--- src/rtl/clock_display_mux.sv ---
// Multiplexed 4-digit MM:SS seven-segment driver with a frame-coherent input snapshot.
// Optional build macro COLON_BLINK_EN blinks the colon (dp) on seconds parity.
module clock_display_mux #(
  parameter int SCAN_DIV = 1000
) (
  input  logic       clk,
  input  logic       reset,
  input  logic [5:0] seconds,
  input  logic [5:0] minutes,
  output logic [6:0] seg,
  output logic [3:0] an,
  output logic       dp
);

  localparam logic [15:0] LAST_CNT = 16'(SCAN_DIV - 1);
  localparam logic [6:0]  SEG_DASH = 7'b0111111;
  localparam logic [6:0]  SEG_OFF  = 7'h7F;

  logic [15:0] cnt_q, cnt_d;
  logic [1:0]  dig_q, dig_d;
  logic [5:0]  snap_s_q, snap_s_d;
  logic [5:0]  snap_m_q, snap_m_d;
  logic [6:0]  seg_q, seg_d;
  logic [3:0]  an_q, an_d;
  logic        dp_q, dp_d;

  logic        slot_end;
  logic [5:0]  field;
  logic [3:0]  digit_val;
  logic [6:0]  digit_code;
  logic        colon;

  function automatic logic [6:0] encode(input logic [3:0] d);
    case (d)
      4'd0:    encode = 7'b1000000;
      4'd1:    encode = 7'b1111001;
      4'd2:    encode = 7'b0100100;
      4'd3:    encode = 7'b0110000;
      4'd4:    encode = 7'b0011001;
      4'd5:    encode = 7'b0010010;
      4'd6:    encode = 7'b0000010;
      4'd7:    encode = 7'b1111000;
      4'd8:    encode = 7'b0000000;
      4'd9:    encode = 7'b0010000;
      default: encode = SEG_OFF;
    endcase
  endfunction

  // Snapshot only at the very end of a frame so one frame never mixes two input values.
  always_comb begin
    slot_end = (cnt_q == LAST_CNT);
    cnt_d    = slot_end ? 16'd0 : cnt_q + 16'd1;
    dig_d    = slot_end ? dig_q + 2'd1 : dig_q;
    snap_s_d = snap_s_q;
    snap_m_d = snap_m_q;
    if (slot_end && dig_q == 2'd3) begin
      snap_s_d = seconds;
      snap_m_d = minutes;
    end
  end

  always_comb begin
    field      = dig_q[1] ? snap_m_q : snap_s_q;
    digit_val  = dig_q[0] ? 4'(field / 6'd10) : 4'(field % 6'd10);
    digit_code = (field > 6'd59) ? SEG_DASH : encode(digit_val);
`ifdef COLON_BLINK_EN
    colon      = snap_s_q[0];
`else
    colon      = 1'b0;
`endif
  end

  // Blank every digit for the first cycle of its slot to avoid ghosting between digits.
  always_comb begin
    seg_d = SEG_OFF;
    an_d  = 4'hF;
    dp_d  = 1'b1;
    if (cnt_q != 16'd0) begin
      seg_d = digit_code;
      an_d  = ~(4'b0001 << dig_q);
      dp_d  = (dig_q == 2'd2) ? colon : 1'b1;
    end
  end

  always_ff @(posedge clk) begin
    if (reset) begin
      cnt_q    <= 16'd0;
      dig_q    <= 2'd0;
      snap_s_q <= 6'd0;
      snap_m_q <= 6'd0;
      seg_q    <= SEG_OFF;
      an_q     <= 4'hF;
      dp_q     <= 1'b1;
    end else begin
      cnt_q    <= cnt_d;
      dig_q    <= dig_d;
      snap_s_q <= snap_s_d;
      snap_m_q <= snap_m_d;
      seg_q    <= seg_d;
      an_q     <= an_d;
      dp_q     <= dp_d;
    end
  end

  assign seg = seg_q;
  assign an  = an_q;
  assign dp  = dp_q;

endmodule

--- config.mk ---
export PLATFORM = asap7
export DESIGN_NAME = clock_display_mux
export DESIGN_NICKNAME = d
export VERILOG_FILES = /design/src/rtl/clock_display_mux.sv
export SDC_FILE = /design/constraint.sdc
export NUM_CORES = 1
export LEC_CHECK = 0
export BUFFER_PORTS_ARGS = -buffer_cell BUFx4_ASAP7_75t_R
export CORE_UTILIZATION = 63
export CORNER = TC
export DETAILED_ROUTE_END_ITERATION = 16
export GPL_ROUTABILITY_DRIVEN = 0
export PLACE_DENSITY = 0.94
export SLEW_MARGIN = 0
export SYNTH_ARGS = -nofsm -noshare
export SYNTH_HDL_FRONTEND = slang
export SYNTH_SLANG_ARGS = --single-unit
--- constraint.sdc ---
# times in ps, capacitances in fF
create_clock -name clk -period 590 [get_ports clk]
set_input_delay 88.5 -clock clk [delete_from_list [all_inputs] [get_ports clk]]
set_output_delay 88.5 -clock clk [all_outputs]
set_load 0.5 [all_outputs]
==> results of run 1 <==
==> synth_stat cells, types with 2 or more instances <==
master    number  share of area
DFFHQNx1      41           0.39
NAND2x1       27          0.076
INVx1         20          0.028
AND2x2        18          0.051
AND3x1        18          0.051
OA211x2       18          0.068
OR3x1         15          0.042
AO21x1        14          0.039
BUFx2          9          0.021
AOI21x1        7          0.026
OAI21x1        7          0.026
AND4x1         5          0.016
NOR2x1         5          0.014
OR2x2          5          0.014
AO32x1         4          0.015
AND5x1         3          0.011
OA21x2         3         0.0099
XNOR2x2        3          0.016
XOR2x2         3          0.016
BUFx6f         2         0.0094
MAJx2          2         0.0085
OR4x1          2         0.0066
==> stage by stage <==
| stage | worst slack, ps | power (W) | area (um^2) | instances |
|---|---|---|---|---|
| after floorplan | 239 | 0.0000949 | 31.0 | 241 |
| after global placement | 174 | 0.000100 | 33.9 | 303 |
| after detailed placement | 163 | 0.000101 | 33.9 | 303 |
| after CTS | 160 | 0.000138 | 34.5 | 311 |
| after global routing | 142 | 0.000140 | 34.5 | 311 |
| final | 158 | 0.000137 | 34.5 | 311 |
==> worst max path at each step <==
stage                     cells after the start  slack [ps]  startpoint      to
after floorplan                               9         239    dig_q[1]  seg[3]
after global placement                        8         174    dig_q[1]  seg[3]
after detailed placement                      8         163    dig_q[1]  seg[3]
after CTS                                     8         160    dig_q[1]  seg[3]
after global routing                          8         142    dig_q[1]  seg[3]
final                                         8         158    dig_q[1]  seg[3]
==> area by class of cell <==
class / count / area (um^2)
Inverter: 20 / 0.875
Timing Repair Buffer: 25 / 2.55
Fill cell: 229 / 12.5
Tap cell: 50 / 1.46
Clock buffer: 7 / 0.554
Clock inverter: 1 / 0.0729
Multi-Input combinational cell: 167 / 17.0
Sequential cell: 41 / 12.0
==> per-layer routing <==
layer	vias to the layer above	routed length (um)	track usage	share of wire
M3	125	244	0.157	0.49
M7	-	0	0	0
M4	11	54	0.0328	0.11
M5	0	7	0.0191	0.014
M6	0	0	0	0
M1	872	-	-	-
M2	1152	188	0.181	0.38
==> registers in the layout (all words and copies together), names as in the netlist <==
signal    count
cnt_q        16
seg           7
snap_m_q      6
snap_s_q      6
an            4
dig_q         2
==> power groups by stage <==
stage                     sequential [W]  combinational (W)  clock [W]
after floorplan                0.0000889         0.00000596          0
after global placement         0.0000890          0.0000114          0
after detailed placement       0.0000891          0.0000116          0
after CTS                      0.0000854          0.0000116  0.0000407
after global routing           0.0000855          0.0000121  0.0000425
final                          0.0000854          0.0000115  0.0000403
==> worst register-to-register path: stages, from the launching register on <==
cell and delay [ps]:
DFFHQNx1 95, INVx1 64, AOI21x1 56, XNOR2x2 51, OA211x2 38, AOI21x1 27, AND2x2 32, AND4x1 33
AO211x2 25
==> cell families (layout without fill, tap and decap cells) <==
| kind of cell | after synthesis | in the layout | share of synthesized area |
|---|---|---|---|
| adder cells (fa/ha/maj) | 2 | 2 | 0.00846 |
| flip-flops | 41 | 41 | 0.386 |
| XOR/XNOR | 7 | 7 | 0.0367 |
| AO/OA/AOI/OAI | 58 | 58 | 0.212 |
| buffers and inverters | 33 | 53 | 0.0654 |
| AND/OR/NAND/NOR | 100 | 100 | 0.292 |
==> impl_metrics.json, run 1 <==
{
  "seq_area_frac_synth": 0.386,
  "grt_pass1_wl_um": 849,
  "wl_per_cell_um": 1.59,
  "dieArea_um2": 81.3,
  "r2r_cells": 8,
  "final_cell_mix": "41 x DFFHQNx1, 27 x NAND2x1, 25 x BUFx4",
  "cp_num_buf_inv": 1,
  "cts_tree": "built",
  "drc": 0,
  "dpl.hpwl_um": 372,
  "timing.rr.end": "seg[3]",
  "die_w_um": 9.02,
  "worst_ep_arrival_time_ps": 474,
  "root_buffer": "BUFx2",
  "drt_first_iter_violations": 54,
  "ys.flop_type": "DFFHQNx1",
  "maxCapViolCount": 0,
  "hp-start": "seconds[1]",
  "yosysUniqueCellTypes": 32,
  "hold_viol": 0,
  "tightestPinTransition_ps": 105,
  "io_buffers": 25,
  "cp-start-kind": "flip-flop",
  "areaGrowthSynthToFinish_pct": 11.2,
  "finalNetCount": 274,
  "clk_latency_ps": 55,
  "p_comb_frac": 0.084,
  "clock.fmax_ghz": 2.32,
  "synth_warnings": 1,
  "worst_r2r_startpoint": "dig_q[1]",
  "postRouteAntennaNets": 0,
  "drive_gt1_frac": 0.345,
  "numCtsBuffers": 5,
  "switching_share": 0.228,
  "start_util": 0.660,
  "critPathMaxFanout": 12,
  "vias": 2160,
  "setup-tns-final_ps": 0,
  "grtUsageTotal": 0.0802,
  "p_int_w": 0.000106,
  "irDropWorstVdd_uv": 890,
  "status": "finished, final reports clean",
  "grt_max_degree": 26,
  "cts.reportedPaths.clkPinSlew_ps": 38,
  "fin_crit_ps": 432,
  "crit_required_ps": 632,
  "crit_type": "flip-flop to flip-flop",
  "synth_async_sr_flop_share": 0,
  "p_leak_nw": 34.7,
  "rrSetupSlack_ps": 158,
  "cts_hold_buf": 0,
  "cts_setup_buffers": 0,
  "hp-class": "input port to flip-flop",
  "crit_family": "compound AO/OA/AOI/OAI gates",
  "min_path_cells": 2,
  "syn_avg_cell_area_um2": 0.129,
  "final_core_utilization": 0.734,
  "die_h_um": 9.02,
  "syn_nets": 255,
  "io_pins": 26,
  "clock_skew_ps": 6.05,
  "synth_seq_cells": 41,
  "path_cells": "INVx1 -> AOI21x1 -> XNOR2x2 -> OA211x2 -> AOI21x1 -> AND2x2 -> AND4x1 -> AO211x2",
  "endpoint_kind": "flip-flop",
  "rsz0062_at_grt": "no",
  "slowest_stage": "DFFHQNx1",
  "vias_per_cell": 6.95,
  "crit_path_max_incr_delay_ps": 95,
  "clkSinkCount": 41,
  "relSlewSlack": 0.673,
  "clock_path_buffers": 2,
  "p_seq_frac": 0.622,
  "fin_hold_ws_ps": 66.1,
  "layout_commonest_cell": "DFFHQNx1",
  "syn_inst": 241,
  "power_frac_clock": 0.294,
  "netlist_area_um2": 31.0,
  "finalCritPeriodShare": 0.732,
  "dr.pass1.iters": 4,
  "p_per_area_mw_per_mm2": 3980,
  "grt_pass1_vias": 1971,
  "gr-total-overflow": 0,
  "wirelength_um": 495,
  "drv_slew": 0,
  "n_antenna_cell": 0,
  "cts_resized": 0,
  "ctsHtreeMaxLevel": 2,
  "crit_top_cell": "AOI21x1",
  "setup_viol": 0,
  "core-area_um2": 47.0,
  "min_to": "snap_s_q[1]",
  "rows": 25,
  "power.switching_w": 0.0000314
}
(Power assumes the default switching activity.)
==> run 2, diff against run 1 <==
- CORE_UTILIZATION: 63 -> 58
- PLACE_DENSITY: 0.94 -> 0.88
- clock period: 590 -> 420 ps (I/O delays scaled with it)
==> run 2 against run 1 <==
Against the previous run:
- maximum frequency increased by 8.0%
- die area rose by 6.7%
- worst setup slack worse by 140 ps
- routed wire length shrank 1.0%
- clock-buffer cell count down 1
- global-route usage down 0.62 points
- via count shrank 1.9%
- first-iteration DRC count is 5.6% lower
- combinational power rose by 42%
- largest cell class unchanged
==> impl_metrics.json, run 2 (synthesis gave the netlist of run 1 again) <==
{
  "status": "finished, final reports clean",
  "place_area_um2": 34.0,
  "grt_pass1_vias": 1899,
  "drt_first_iter_violations": 51,
  "grtUsageTotal": 0.0740,
  "final_cell_mix": "41 x DFFHQNx1, 27 x NAND2x1, 25 x BUFx4",
  "hp-class": "input port to flip-flop",
  "cts_resized": 0,
  "wl_m2_um": 193,
  "cts_tree": "built",
  "io_pins": 26,
  "crit_path_max_incr_delay_ps": 76,
  "wirelength_um": 490,
  "drv_slew": 0,
  "numCtsBuffers": 5,
  "root_buffer": "BUFx2",
  "setup_viol": 0,
  "wl_m3_um": 239,
  "relSlewSlack": 0.665,
  "die_w_um": 9.31,
  "dpl.hpwl_um": 362,
  "slowest_stage": "DFFHQNx1",
  "crit_top_cell": "AOI21x1",
  "wl_m4_um": 43,
  "dr.pass1.iters": 3,
  "finalCritPeriodShare": 0.951,
  "areaGrowthSynthToFinish_pct": 11.8,
  "die_h_um": 9.31,
  "largest_register": "cnt_q",
  "fin_hold_ws_ps": 42.8,
  "stdcell_count": 313,
  "p_per_area_mw_per_mm2": 5660,
  "core-area_um2": 50.8,
  "clock_path_buffers": 2,
  "finalNetCount": 275,
  "gr-total-overflow": 0,
  "setup-tns-final_ps": 0,
  "postRouteAntennaNets": 0,
  "grt_max_degree": 26,
  "cts_setup_buffers": 0,
  "drive_gt1_frac": 0.345,
  "n_antenna_cell": 0,
  "p_leak_nw": 35.0,
  "drc": 0,
  "cts.reportedPaths.clkPinSlew_ps": 37,
  "largest_reg_flops": 16,
  "maxCapViolCount": 0,
  "wl_per_cell_um": 1.57,
  "dieArea_um2": 86.7,
  "post-place-cells": 306,
  "rows": 26,
  "design_area_um2": 34.7,
  "io_buffers": 25,
  "layout_commonest_cell": "DFFHQNx1",
  "ctsHtreeMaxLevel": 2,
  "start_util": 0.611,
  "fin_crit_ps": 400,
  "clkSinkCount": 41,
  "endpoint_kind": "flip-flop",
  "worst_ep_arrival_time_ps": 443,
  "irDropWorstVdd_uv": 1450,
  "tightestPinTransition_ps": 107,
  "crit_type": "flip-flop to flip-flop",
  "hold_viol": 0,
  "rsz0062_at_grt": "no",
  "crit_required_ps": 463,
  "vias_per_cell": 6.77,
  "clk_latency_ps": 53,
  "clock_skew_ps": 4.85,
  "fillers": 272,
  "cts_hold_buf": 0,
  "vias": 2120,
  "critPathMaxFanout": 11,
  "clock.fmax_ghz": 2.50,
  "path_cells": "INVx1 -> AOI21x1 -> XNOR2x2 -> OA211x2 -> AOI21x1 -> AND2x2 -> AND4x1 -> AO211x2",
  "grt_pass1_wl_um": 849,
  "cp-start-kind": "flip-flop"
}
## run 2: changes by cell type in the layout (fill, tap and decap cells not counted)
| cell | before | now |
|---|---|---|
| BUFx4f | 1 | 0 |
| BUFx3 | 0 | 1 |
| BUFx10 | 0 | 1 |
| BUFx2 | 6 | 5 |
## run 2: stage by stage
stage	power [W]	setup WS [ps]	util
6_report	0.000196	20.4	0.682
2_1_floorplan	0.000133	68.8	-
3_3_place_gp	0.000141	36.8	0.670
3_5_place_dp	0.000141	25.3	0.670
5_1_grt	0.000201	8.20	0.682
4_1_cts	0.000196	22.8	0.682
## run 2: path summary, 6_finish.rpt
check | startpoint | cells past startpoint | endpoint | slack (ps)
max | dig_q[1] | 8 | seg[3] | 20
min | seconds[0] | 2 | snap_s_q[0] | 43
max reg2reg | dig_q[1] | 8 | seg[3] | 20
min reg2reg | cnt_q[2] | 2 | cnt_q[2] | 69
## run 2: cell type report
| type | count | area, um^2 | area share |
|---|---|---|---|
| multi-input combinational | 167 | 17.0 | 0.491 |
| tap | 52 | 1.52 | 0.0438 |
| timing repair buffer | 26 | 2.64 | 0.0761 |
| clock buffer | 6 | 0.569 | 0.0164 |
| inverter | 20 | 0.875 | 0.0252 |
| sequential | 41 | 12.0 | 0.345 |
| clock inverter | 1 | 0.0729 | 0.00210 |
## run 2: metal layers
metal / part of all wire / GRT usage / vias up
M2: 0.39 / 0.176 / 1120
M3: 0.49 / 0.137 / 111
M6: 0 / 0 / 0
M5: 0.027 / 0.0220 / 0
M4: 0.088 / 0.0272 / 16
M7: 0 / 0 / -
M1: - / - / 873
## run 2: report_power, final
group	leakage (nW)	switching [W]	internal, W	total (W)
clock network	0.725	0.0000367	0.0000232	0.0000599
registers	9.00	0.00000153	0.000118	0.000120
logic	25.3	0.00000564	0.0000106	0.0000163
## run 2: critical path, delay by kind of cell, from the launching register on
kind,cells,cell delay (ps)
simple gates,2,65
compound gates,4,145
buf+inv,1,51
xor+xnor,1,51
flops,1,76
